### config.mk
export PLATFORM = ihp-sg13g2
export DESIGN_NAME = sequence_generator_serial
export DESIGN_NICKNAME = d
export VERILOG_FILES = /design/src/rtl/seq_pkg.sv /design/src/rtl/seq_bit_timer.sv /design/src/rtl/sequence_generator_serial.sv
export SDC_FILE = /design/constraint.sdc
export NUM_CORES = 1
export LEC_CHECK = 0
export BUFFER_PORTS_ARGS = -buffer_cell sg13g2_buf_4
export CORE_MARGIN = 18
export CORE_UTILIZATION = 52
export CTS_CLUSTER_DIAMETER = 30
export DETAILED_ROUTE_END_ITERATION = 6
export PLACE_DENSITY = 0.8
export SYNTH_ARGS = -nofsm -noshare
export SYNTH_HDL_FRONTEND = slang
export SYNTH_SLANG_ARGS = --single-unit
### constraint.sdc
create_clock -name clk -period 1.7 [get_ports clk]
set_clock_uncertainty 0.2 [all_clocks]
set_input_delay 0.255 -clock clk [delete_from_list [all_inputs] [get_ports clk]]
set_output_delay 0.255 -clock clk [all_outputs]
set_load 0.02 [all_outputs]
### src/rtl/seq_pkg.sv
// seq_pkg: shared FSM encoding and default widths for the serial sequence generator and detector
package seq_pkg;
  localparam int MAX_LEN = 16;
  localparam int DIV_W   = 8;
  localparam int REP_W   = 8;
  typedef enum logic [1:0] {
    IDLE  = 2'b00,
    LOAD  = 2'b01,
    SHIFT = 2'b10,
    FIN   = 2'b11
  } state_e;
endpackage

### src/rtl/seq_bit_timer.sv
// seq_bit_timer: loadable bit-period down-counter flagging the first and last clock of each bit
module seq_bit_timer #(
  parameter int DIV_W = seq_pkg::DIV_W
) (
  input  logic             clk,
  input  logic             reset,
  input  logic             load_i,
  input  logic             en_i,
  input  logic [DIV_W-1:0] period_i,
  output logic             first_o,
  output logic             tc_o
);
  logic [DIV_W-1:0] cnt_q, cnt_d;
  assign first_o = en_i && cnt_q == period_i;
  assign tc_o    = en_i && cnt_q == '0;
  // count down while enabled, reloading the period at each bit end
  always_comb cnt_d = load_i ? period_i : en_i ? (tc_o ? period_i : cnt_q - DIV_W'(1)) : cnt_q;
  // counter register
  always_ff @(posedge clk or posedge reset)
    if (reset) cnt_q <= '0;
    else cnt_q <= cnt_d;
endmodule

### src/rtl/sequence_generator_serial.sv
// sequence_generator_serial: shifts a captured pattern out MSB-first with programmable bit period and repeat count
module sequence_generator_serial
  import seq_pkg::*;
#(
  parameter int MAX_LEN = seq_pkg::MAX_LEN,
  parameter int LEN_W   = $clog2(MAX_LEN + 1),
  parameter int DIV_W   = seq_pkg::DIV_W,
  parameter int REP_W   = seq_pkg::REP_W
) (
  input  logic               clk,
  input  logic               reset,
  input  logic               start,
  input  logic               abort,
  input  logic [MAX_LEN-1:0] pattern,
  input  logic [LEN_W-1:0]   len,
  input  logic [DIV_W-1:0]   bit_period,
  input  logic [REP_W-1:0]   repeat_cnt,
  output logic               serial_out,
  output logic               bit_valid,
  output logic               bit_strobe,
  output logic               busy,
  output logic               done
);
  localparam int IDX_W = $clog2(MAX_LEN);
  localparam logic [LEN_W-1:0] MAX_L = LEN_W'(MAX_LEN);
  state_e state_q, state_d;
  logic [MAX_LEN-1:0] pat_q;
  logic [LEN_W-1:0] len_q, len_m1;
  logic [DIV_W-1:0] per_q;
  logic [REP_W-1:0] rep_q, rep_left_q, rep_left_d;
  logic [IDX_W-1:0] bit_idx_q, bit_idx_d;
  logic serial_out_q, bit_valid_q, bit_strobe_q, busy_q, done_q;
  logic serial_out_d, bit_valid_d, bit_strobe_d, busy_d, done_d;
  logic accept, shift_go, first, tc;
  assign accept   = state_q == IDLE && start && !abort && len != '0;
  assign shift_go = state_q == SHIFT && !abort;
  assign len_m1   = len_q - LEN_W'(1);
  seq_bit_timer #(.DIV_W(DIV_W)) u_timer (
    .clk      (clk),
    .reset    (reset),
    .load_i   (state_q == LOAD),
    .en_i     (state_q == SHIFT),
    .period_i (per_q),
    .first_o  (first),
    .tc_o     (tc)
  );
  // next state, bit index and repeat bookkeeping
  always_comb begin
    state_d    = state_q;
    bit_idx_d  = bit_idx_q;
    rep_left_d = rep_left_q;
    unique case (state_q)
      IDLE: state_d = accept ? LOAD : IDLE;
      LOAD: begin
        state_d    = abort ? IDLE : SHIFT;
        bit_idx_d  = len_m1[IDX_W-1:0];
        rep_left_d = rep_q;
      end
      SHIFT: begin
        if (abort) state_d = IDLE;
        else if (tc) begin
          if (bit_idx_q != '0) bit_idx_d = bit_idx_q - IDX_W'(1);
          else if (rep_left_q != '0) begin
            bit_idx_d  = len_m1[IDX_W-1:0];
            rep_left_d = rep_left_q - REP_W'(1);
          end else state_d = FIN;
        end
      end
      FIN: state_d = IDLE;
    endcase
  end
  // outputs are decoded from the current state and registered one cycle later
  always_comb begin
    serial_out_d = shift_go && pat_q[bit_idx_q];
    bit_valid_d  = shift_go;
    bit_strobe_d = shift_go && first;
    busy_d       = (state_q == LOAD || state_q == SHIFT) && !abort;
    done_d       = state_q == FIN;
  end
  // state, counters, shadow copies of the request and output registers
  always_ff @(posedge clk or posedge reset) begin
    if (reset) begin
      state_q      <= IDLE;
      pat_q        <= '0;
      len_q        <= '0;
      per_q        <= '0;
      rep_q        <= '0;
      bit_idx_q    <= '0;
      rep_left_q   <= '0;
      serial_out_q <= 1'b0;
      bit_valid_q  <= 1'b0;
      bit_strobe_q <= 1'b0;
      busy_q       <= 1'b0;
      done_q       <= 1'b0;
    end else begin
      state_q      <= state_d;
      bit_idx_q    <= bit_idx_d;
      rep_left_q   <= rep_left_d;
      serial_out_q <= serial_out_d;
      bit_valid_q  <= bit_valid_d;
      bit_strobe_q <= bit_strobe_d;
      busy_q       <= busy_d;
      done_q       <= done_d;
      if (accept) begin
        pat_q <= pattern;
        len_q <= len > MAX_L ? MAX_L : len;
        per_q <= bit_period;
        rep_q <= repeat_cnt;
      end
    end
  end
  assign serial_out = serial_out_q;
  assign bit_valid  = bit_valid_q;
  assign bit_strobe = bit_strobe_q;
  assign busy       = busy_q;
  assign done       = done_q;
endmodule

==> results of run 1 <==
-- worst min path at each step --
stage               from   endpoint  slack [ns]  depth (start not counted)
2_1_floorplan   len_q[3]   len_q[3]        0.09                          2
3_3_place_gp    len_q[3]   len_q[3]        0.11                          2
3_5_place_dp   pat_q[11]  pat_q[11]        0.11                          1
4_1_cts        pat_q[10]  pat_q[10]        0.12                          1
5_1_grt         pat_q[0]   pat_q[0]        0.14                          1
6_report        pat_q[1]   pat_q[1]        0.12                          1
-- synth_stat cells --
| master | number |
|---|---|
| a21o_1 | 8 |
| a21oi_1 | 23 |
| a221oi_1 | 5 |
| a22oi_1 | 3 |
| and2_1 | 6 |
| and3_1 | 2 |
| buf_1 | 10 |
| buf_2 | 5 |
| buf_4 | 1 |
| dfrbpq_1 | 63 |
| inv_1 | 16 |
| mux2_1 | 40 |
| mux4_1 | 5 |
| nand2_1 | 8 |
| nand2b_1 | 8 |
| nand3_1 | 6 |
| nand3b_1 | 2 |
| nand4_1 | 2 |
| nor2_1 | 20 |
| nor2b_1 | 6 |
| nor3_1 | 5 |
| nor4_1 | 11 |
| nor4_2 | 1 |
| o21ai_1 | 26 |
| or2_1 | 1 |
| or4_1 | 4 |
| xnor2_1 | 10 |
| xor2_1 | 3 |
-- kinds of logic after synthesis --
family | after synthesis | share of synthesized area, %
muxes | 45 | 15.7
DFF | 63 | 53.0
and+or+nand+nor | 82 | 13.1
buffers and inverters | 32 | 3.77
xor gates and xnor gates | 13 | 3.24
AOI/OAI and AO/OA | 65 | 11.2
-- worst register-to-register path, stage by stage, from the launching register on --
cell	delay [ns]
dfrbpq_1	0.21
or4_1	0.23
or4_1	0.21
a221oi_1	0.23
buf_2	0.19
o21ai_1	0.07
a21o_1	0.12
-- power by group --
group	total (mW)	internal (mW)	switching (mW)
Combinational	1.13	0.624	0.507
Clock	1.12	0.710	0.408
Sequential	2.74	2.52	0.227
Total	4.99	3.85	1.14
-- sequential cells by signal, summed over array words and instances (netlist names) --
signal	flops
pat_q	16
per_q	8
rep_left_q	8
rep_q	8
u_timer.cnt_q	8
bit_idx_q	4
len_q	4
state_q	2
bit_strobe	1
bit_valid	1
busy	1
done	1
serial_out	1
-- final cells by class --
cell class,instances,area share [%]
timing repair buffer,134,21.9
clock buffer,17,5.01
clock inverter,1,0.0696
inverter,16,1.14
sequential,63,39.5
multi-input combinational,205,32.5
-- routing by layer --
layer	part of all wire (%)	global-route usage, %	up-vias
Metal5	0.21	0.0542	-
Metal4	3.6	0.325	4
Metal3	40	11.6	96
Metal2	56	22.9	1263
Metal1	-	-	1404
-- stage by stage --
stage                     cells  worst slack, ns  instance area (µm²)  util [%]  hold slack [ns]
after floorplan             300            0.228                 5830         -           0.0857
after global placement      374            0.115                 6710      62.3            0.107
after detailed placement    375           0.0562                 6720      62.4            0.112
after CTS                   434           0.0457                 7790      72.3            0.122
after global routing        436          0.00170                 7820      72.6            0.138
final                       436            0.116                 7820      72.6            0.118
-- repair_timing --
| action | 4_1_cts | 5_1_grt |
|---|---|---|
| setup endpoints to repair | 0 | 6 |
| setup buffers | 0 | 2 |
| hold buffers | 41 | 0 |
| resized for setup | 0 | 4 |
| endpoints found under the hold margin | 46 | 0 |
==> out/results.ini, run 1 <==
[setup_path]
rr_startpoint = u_timer.cnt_q[2]
critical_path_cell_count = 6
startpoint_type = flop
cp_common_cell = or4_1
crit_buf_inv = 1
reg2reg_slack_ns = 0.12
slowest_delay_ns = 0.23
cp.required_ns = 1.72
crit_family = simple AND/OR/NAND/NOR gates
crit_fanout = 8
critPathKind = flop to flop
setup.worst_path.start = u_timer.cnt_q[2]
r2r_cells = 6
crit_path_top_delay_cell = or4_1
worstSetupEndpointType = flop
cp.arrival_ns = 1.60
cp-endpoint = rep_left_q[1]
cp_cell_sequence = or4_1 -> or4_1 -> a221oi_1 -> buf_2 -> o21ai_1 -> a21o_1
reg2reg_to = rep_left_q[1]

[synthesis]
synthesis.area_um2 = 5830
synth_area_leaders = dfrbpq_1 (53%), mux2_1 (12%), o21ai_1 (4.0%)
syn_area_per_cell_um2 = 19.4
ys_ff_latch = 63
yosysSeqAreaShare_pct = 53.0
synth_top_cell_area_share_pct = 53.0
synth_top_area_cell = dfrbpq_1
syn_nets = 341
ys_warn_count = 1
yosys.cell_types.count = 28
syn_inst = 300

[die]
taps = 0
design.die.area_um2 = 20100
ios = 46
row_count = 27
die_height_um = 142
die_w_um = 142
start_util_pct = 54.1
core_area_um2 = 10800

[routing]
drc_errors = 0
wire_per_inst_um = 26.4
dr_wl_metal4_um = 417
metal2Wirelength_um = 6510
vias_per_cell = 6.35
wl_metal3_um = 4570
wl_um = 11500
firstDrtPassIters = 4
drt-initial-drc-count = 190
dr_total_vias = 2767
drtAntennaViolNets = 0

[timing]
setup_tns_ns = 0
fmax_mhz = 631
finalHoldViolCount = 0
min_period_ns = 1.58
slew_viol_final = 0
drv_fanout = 1
setup_viol = 0
worst_pin_slew_ns = 0.322
finalCritPeriodShare_pct = 93.2
slew_headroom_pct = 87.2
rsz0062_at_grt = false

[cts]
path_clk_slew_ns = 0.03
cts_buffers = 17
cts_buffer_depth = 2
insertion_delay_ns = 0.34
cts.sinks = 63
cts_tree = done
clockRootBuffer = buf_4
h-tree-depth = 4

[power]
leakage_nw = 258
ir_drop_v = 0.00603
power.density_nw_per_um2 = 638
power_mw = 4.99

[global_routing]
track_usage_pct = 8.38
antenna_found_initial = 0
grt_max_degree = 17
grt_pass1_wl_um = 18600
grt_pass1_vias = 2832
grt_overflow = 0

[finish]
diodes = 0
mostFrequentLayoutCell = dfrbpq_1
nets = 478
ff_latch_area_um2 = 3090
multi_input_area_um2 = 2540
area_growth_pct = 34.2
fill_cells = 446
drive_gt1_share_pct = 17.7
mostFrequentLayoutCells = dfrbpq_1 (63), buf_4 (47), dlygate4sd3_1 (41)

[outcome]
violations = fanout limit
status = finished with violations

[job]
cap_violations = 0

[placement]
gp_congestion = 0.496
hpwlAfterDp_um = 8140
portBuffers = 45

[min_path]
worstHoldPathType = flop to flop

(Power assumes the default switching activity.)
==> run 2: changes to the inputs <==
--- a/config.mk
+++ b/config.mk
@@ -6,9 +6,11 @@
 export NUM_CORES = 1
 export LEC_CHECK = 0
 export BUFFER_PORTS_ARGS = -buffer_cell sg13g2_buf_4
-export CORE_MARGIN = 18
-export CORE_UTILIZATION = 52
+export CELL_PAD_IN_SITES_DETAIL_PLACEMENT = 0
+export CELL_PAD_IN_SITES_GLOBAL_PLACEMENT = 1
+export CORE_UTILIZATION = 43
 export CTS_CLUSTER_DIAMETER = 30
+export CTS_CLUSTER_SIZE = 4
 export DETAILED_ROUTE_END_ITERATION = 6
 export PLACE_DENSITY = 0.8
 export SYNTH_ARGS = -nofsm -noshare
==> out/results.ini, run 2 (synthesis gave the netlist of run 1 again) <==
[outcome]
status = finished with violations
violations = fanout limit

[timing]
fmax_mhz = 643  ; +1.8%
slew_viol_final = 0  ; unchanged
drv_fanout = 1  ; unchanged
min_period_ns = 1.56  ; -0.0278 ns
finalHoldViolCount = 0  ; unchanged
setup_viol = 0  ; unchanged
rsz0062_at_grt = false
holdWs_ns = 0.108  ; -0.00930 ns
worst_pin_slew_ns = 0.280  ; -0.0416 ns
slew_headroom_pct = 88.8  ; +1.7 points
finalCritPeriodShare_pct = 91.6  ; -1.6 points
setup_tns_ns = 0  ; unchanged

[routing]
wire_per_inst_um = 24.8  ; -6.1%
drtAntennaViolNets = 0  ; unchanged
firstDrtPassIters = 4  ; unchanged
wl_um = 10700  ; -6.9%
dr_total_vias = 2571  ; -7.1%
drt-initial-drc-count = 130  ; -32%
vias_per_cell = 5.95  ; -6.2%
drc_errors = 0  ; unchanged

[placement]
hpwlAfterDp_um = 8100  ; -0.48%
portBuffers = 45  ; unchanged
gp_congestion = 0.509  ; +2.6%
dp_cells = 370  ; -1.3%

[global_routing]
track_usage_pct = 6.77  ; -1.6 points
busiest_layer = Metal2
antenna_found_initial = 0  ; unchanged
grt_pass1_vias = 2821  ; -0.39%
grt_use_metal3_pct = 10.5  ; -1.1 points
grt_overflow = 0  ; unchanged
grt_pass1_wl_um = 17600  ; -4.9%
grt_max_degree = 17  ; unchanged
use_metal4_pct = 0  ; -0.33 points
use_metal2_pct = 17.4  ; -5.5 points

[finish]
top_register = pat_q
nets = 474  ; -0.84%
area_growth_pct = 33.3
mostFrequentLayoutCell = dfrbpq_1
drive_gt1_share_pct = 17.6  ; -0.068 points
mostFrequentLayoutCells = dfrbpq_1 (63), buf_4 (46), dlygate4sd3_1 (41)
largest_register_ffs = 16  ; unchanged
layoutNonFillerInstCount = 432  ; -0.92%
diodes = 0  ; unchanged

[setup_path]
worstSetupEndpointType = flop
crit_fanout = 8  ; unchanged
cp.arrival_ns = 1.57  ; -0.03 ns
critPathKind = input port to flop
cp_cell_sequence = dlygate4sd3_1 -> buf_4 -> nand3b_1 -> a21oi_1 -> buf_2 -> buf_2 -> mux2_1
crit_buf_inv = 4  ; +3
slowest_delay_ns = 0.36  ; +0.13 ns
cp.required_ns = 1.71  ; about the same
crit_family = buffers and inverters
cp_common_cell = buf_2
crit_path_top_delay_cell = dlygate4sd3_1
startpoint_type = input port

[die]
ios = 46  ; unchanged
design.die.area_um2 = 22900  ; +14%
taps = 0  ; unchanged
start_util_pct = 44.4  ; -9.6 points
row_count = 30  ; +11%
core_area_um2 = 13100  ; +22%
die_height_um = 151  ; +6.7%
die_w_um = 151  ; +6.7%

[min_path]
worstHoldPathType = flop to flop

[job]
cap_violations = 0  ; unchanged

[cts]
cts_buffers = 17  ; unchanged
insertion_delay_ns = 0.33  ; about the same
h-tree-depth = 4  ; unchanged
cts_buffer_depth = 2  ; unchanged
cts.sinks = 63  ; unchanged
path_clk_slew_ns = 0.03  ; about the same
cts_tree = done
clockRootBuffer = buf_4

[power]
leakage_nw = 401  ; +55%
power.density_nw_per_um2 = 635  ; -0.43%
ir_drop_v = 0.00661  ; +9.6%
power_mw = 4.94  ; -1.1%

==> run 2: cell count changes in the layout (fill, tap and decap cells not counted) <==
| cell | previous run | this run |
|---|---|---|
| buf_1 | 37 | 34 |
| buf_2 | 9 | 10 |
| buf_4 | 47 | 46 |
| buf_8 | 17 | 16 |
==> run 2: where the power goes <==
part / internal [mW] / switching [mW]
logic: 0.618 / 0.465
clock network: 0.709 / 0.406
registers: 2.52 / 0.223
total: 3.84 / 1.09
==> run 2: metal layers <==
layer	up-vias	wire length, µm
Metal3	29	4730
Metal2	1148	5880
Metal5	-	0
Metal1	1394	-
Metal4	0	116
==> run 2: area by class of cell <==
cell class / instances / area, µm²
Fill cell: 654 / 5350
Sequential cell: 63 / 3090
Multi-Input combinational cell: 205 / 2540
Timing Repair Buffer: 130 / 1660
Clock buffer: 17 / 392
Inverter: 16 / 88.9
Clock inverter: 1 / 5.44
==> run 2: stage by stage <==
step | area [µm²] | utilization [%] | worst slack (ns)
after floorplan | 5830 | - | 0.228
after global placement | 6660 | 50.8 | 0.125
after detailed placement | 6660 | 50.8 | 0.0621
after CTS | 7730 | 58.9 | 0.0469
after global routing | 7770 | 59.2 | 0.0681
final | 7770 | 59.2 | 0.144
==> run 2: final timing paths <==
path,startpoint,endpoint,cells past startpoint,slack [ns]
max in group asynchronous,reset,rep_q[0],5,0.48
min,len_q[3],len_q[3],2,0.11
max,abort,pat_q[9],7,0.14
min in group asynchronous,reset,len_q[1],3,0.36
max reg2reg,u_timer.cnt_q[2],rep_left_q[1],7,0.18
min reg2reg,len_q[3],len_q[3],2,0.11
==> run 2: what timing repair did <==
item	in CTS	in global routing
resized for setup	0	2
setup buffers	0	3
endpoints found under the hold margin	41	0
hold buffers	41	0
endpoints found under the setup margin	0	6
==> run 2: worst min-delay path, cell delays in order, from the launching register on <==
cell      delay (ns)
dfrbpq_1        0.18
inv_1           0.04
o21ai_1         0.05
==> run 3: changes to the inputs <==
--- a/config.mk
+++ b/config.mk
@@ -8,11 +8,14 @@
 export BUFFER_PORTS_ARGS = -buffer_cell sg13g2_buf_4
 export CELL_PAD_IN_SITES_DETAIL_PLACEMENT = 0
 export CELL_PAD_IN_SITES_GLOBAL_PLACEMENT = 1
-export CORE_UTILIZATION = 43
+export CORE_MARGIN = 30
+export CORE_UTILIZATION = 42
+export CTS_BUF_LIST = sg13g2_buf_4 sg13g2_buf_8 sg13g2_buf_16
 export CTS_CLUSTER_DIAMETER = 30
 export CTS_CLUSTER_SIZE = 4
 export DETAILED_ROUTE_END_ITERATION = 6
-export PLACE_DENSITY = 0.8
+export PLACE_DENSITY = 0.79
 export SYNTH_ARGS = -nofsm -noshare
 export SYNTH_HDL_FRONTEND = slang
+export SYNTH_HIERARCHICAL = 1
 export SYNTH_SLANG_ARGS = --single-unit
==> out/results.ini, run 3 <==
[outcome]
status = finished with violations
violations = fanout limit

[cts]
path_clk_slew_ns = 0.03  ; about the same
cts.sinks = 63  ; unchanged
cts_buffer_depth = 2  ; unchanged
insertion_delay_ns = 0.46  ; +0.13 ns
h-tree-depth = 4  ; unchanged
cts_buffers = 17  ; unchanged
cts_tree = done
clockRootBuffer = buf_4

[synthesis]
synth_top_area_cell = dfrbpq_1
yosysSeqAreaShare_pct = 53.9  ; +0.98 points
syn_area_per_cell_um2 = 19.1  ; -1.5%
netlist_top_cells_count = dfrbpq_1 (63), mux2_1 (33), o21ai_1 (29), inv_1 (21), a21oi_1 (18)
ys_ff_latch = 63  ; unchanged
syn_nets = 340  ; -0.29%
synth_top_cell_area_share_pct = 53.9  ; +0.98 points
synthesis.area_um2 = 5720  ; -1.8%
post-synth-top-count-cell = dfrbpq_1
syn_inst = 299  ; -0.33%
yosys.cell_types.count = 33  ; +18%
ys_warn_count = 4  ; +3
synth_area_leaders = dfrbpq_1 (54%), mux2_1 (10%), o21ai_1 (4.6%)
synth_ff_type = dfrbpq_1

[placement]
placed_cell_area_um2 = 6620  ; -0.68%
hpwlAfterDp_um = 8690  ; +7.3%
dpl_worst_slack_ns = 0.0355  ; -0.0266 ns
dp_cells = 371  ; +0.27%
gp_congestion = 0.523  ; +2.6%
portBuffers = 45  ; unchanged

[setup_path]
cp_common_cell = buf_2
crit_fanout = 7  ; -1
cp.required_ns = 1.84  ; +0.13 ns
slowest_delay_ns = 0.41  ; +0.05 ns
crit_path_top_delay_cell = dlygate4sd3_1
cp_cell_sequence = buf_2 -> nor4_1 -> buf_2 -> o21ai_1 -> buf_4 -> a22oi_1 -> dlygate4sd3_1 -> inv_1
crit_family = buffers and inverters
worstSetupEndpointType = flop
startpoint_type = flop
crit_buf_inv = 5  ; +1
cp.arrival_ns = 1.79  ; +0.22 ns
critPathKind = flop to flop

[finish]
mostFrequentLayoutCells = dfrbpq_1 (63), buf_4 (50), dlygate4sd3_1 (43)
drive_gt1_share_pct = 21.0  ; +3.4 points
fin_util_pct = 61.8  ; +2.5 points
largest_register_ffs = 16  ; unchanged
nets = 481  ; +1.5%
top_register = pat_q
diodes = 0  ; unchanged
final_cell_area_um2 = 8140  ; +4.7%
layoutNonFillerInstCount = 439  ; +1.6%
area_growth_pct = 42.2
mostFrequentLayoutCell = dfrbpq_1

[routing]
vias_per_cell = 6.17  ; +3.7%
firstDrtPassIters = 4  ; unchanged
wl_um = 12200  ; +14%
drtAntennaViolNets = 0  ; unchanged
drc_errors = 0  ; unchanged
wire_per_inst_um = 27.8  ; +12%
drt-initial-drc-count = 145  ; +12%
dr_total_vias = 2709  ; +5.4%

[min_path]
worstHoldPathType = input port to flop

[die]
ios = 46  ; unchanged
die_height_um = 177  ; +17%
taps = 0  ; unchanged
design.die.area_um2 = 31200  ; +36%
start_util_pct = 43.4  ; -0.98 points
row_count = 30  ; unchanged
die_w_um = 177  ; +17%
core_area_um2 = 13200  ; +0.41%

[timing]
drv_fanout = 1  ; unchanged
finalHoldViolCount = 0  ; unchanged
worst_pin_slew_ns = 0.329  ; +0.0493 ns
finalCritPeriodShare_pct = 96.8  ; +5.3 points
min_period_ns = 1.65  ; +0.0898 ns
rsz0062_at_grt = true
slew_viol_final = 0  ; unchanged
fmax_mhz = 607  ; -5.5%
worst_slack_ns = 0.0538  ; -0.0898 ns
holdWs_ns = 0.0588  ; -0.0494 ns
setup_viol = 0  ; unchanged
setup_tns_ns = 0  ; unchanged
slew_headroom_pct = 86.9  ; -2.0 points

[global_routing]
grt_overflow = 0  ; unchanged
grt_max_degree = 17  ; unchanged
antenna_found_initial = 0  ; unchanged
grt_pass1_vias = 2896  ; +2.7%
grt_pass1_wl_um = 19500  ; +11%
track_usage_pct = 5.66  ; -1.1 points

[job]
cap_violations = 0  ; unchanged

[power]
power_mw = 5.60  ; +13%
power.density_nw_per_um2 = 688  ; +8.3%
ir_drop_v = 0.0119  ; +80%
leakage_nw = 393  ; -1.9%

==> run 3: cell types whose count changed after synthesis, moves of 4 or more <==
cell and change:
nor3_1 +12, nor2_1 -11, mux2_1 -7, a21o_1 -6, nor4_1 -6, a21oi_1 -5
a22oi_1 +5, buf_1 -5, inv_1 +5, buf_2 +4
==> run 3: layer usage <==
metal / up-vias / GRT usage, % / routed length (µm) / part of all wire [%]
Metal5: - / 0 / 19 / 0.16
Metal4: 2 / 0.100 / 294 / 2.4
Metal3: 60 / 8.55 / 5350 / 44
Metal2: 1250 / 14.7 / 6560 / 54
Metal1: 1397 / - / - / -
==> run 3: repair_timing <==
item | 4_1_cts | 5_1_grt
hold buffers | 43 | 0
endpoints found under the hold margin | 43 | 0
endpoints found under the setup margin | 0 | 15
gates resized for setup | 0 | 6
setup buffers | 0 | 7
==> run 3: final timing paths <==
| kind | depth (start not counted) | start | slack [ns] | to |
|---|---|---|---|---|
| hold / removal | 7 | start | 0.06 | len_q[2] |
| min in group asynchronous | 3 | reset | 0.33 | rep_q[2] |
| max in group asynchronous | 5 | reset | 0.56 | per_q[1] |
| hold reg to reg | 2 | rep_left_q[7] | 0.11 | rep_left_q[7] |
| setup reg to reg | 8 | state_q[1] | 0.05 | len_q[3] |
| setup / recovery | 8 | state_q[1] | 0.05 | len_q[3] |
==> run 3: where the power goes <==
group          switching [mW]  internal [mW]
registers               0.237           2.47
logic                   0.391          0.532
clock network           0.528           1.44
total                    1.16           4.44
==> run 3: worst reg2reg max path: stages (launching register included) <==
cell           delay, ns
dfrbpq_1            0.19
buf_2               0.11
nor4_1              0.16
buf_2               0.13
o21ai_1             0.08
buf_4               0.12
a22oi_1             0.10
dlygate4sd3_1       0.41
inv_1               0.04
==> run 3: cells by family after synthesis <==
group	count (synthesis)	share of synthesized area, %
flip-flops	63	53.9
buffers and inverters	35	4.06
AND/OR/NAND/NOR	91	15.8
AO/OA/AOI/OAI	61	10.4
multiplexers	36	12.5
XOR/XNOR	13	3.30
==> run 3: cell type report <==
class / count / area (µm²)
multi-input combinational: 201 / 2430
sequential: 63 / 3090
timing repair buffer: 136 / 1750
inverter: 21 / 120
fill: 636 / 5040
clock inverter: 1 / 5.44
clock buffer: 17 / 740
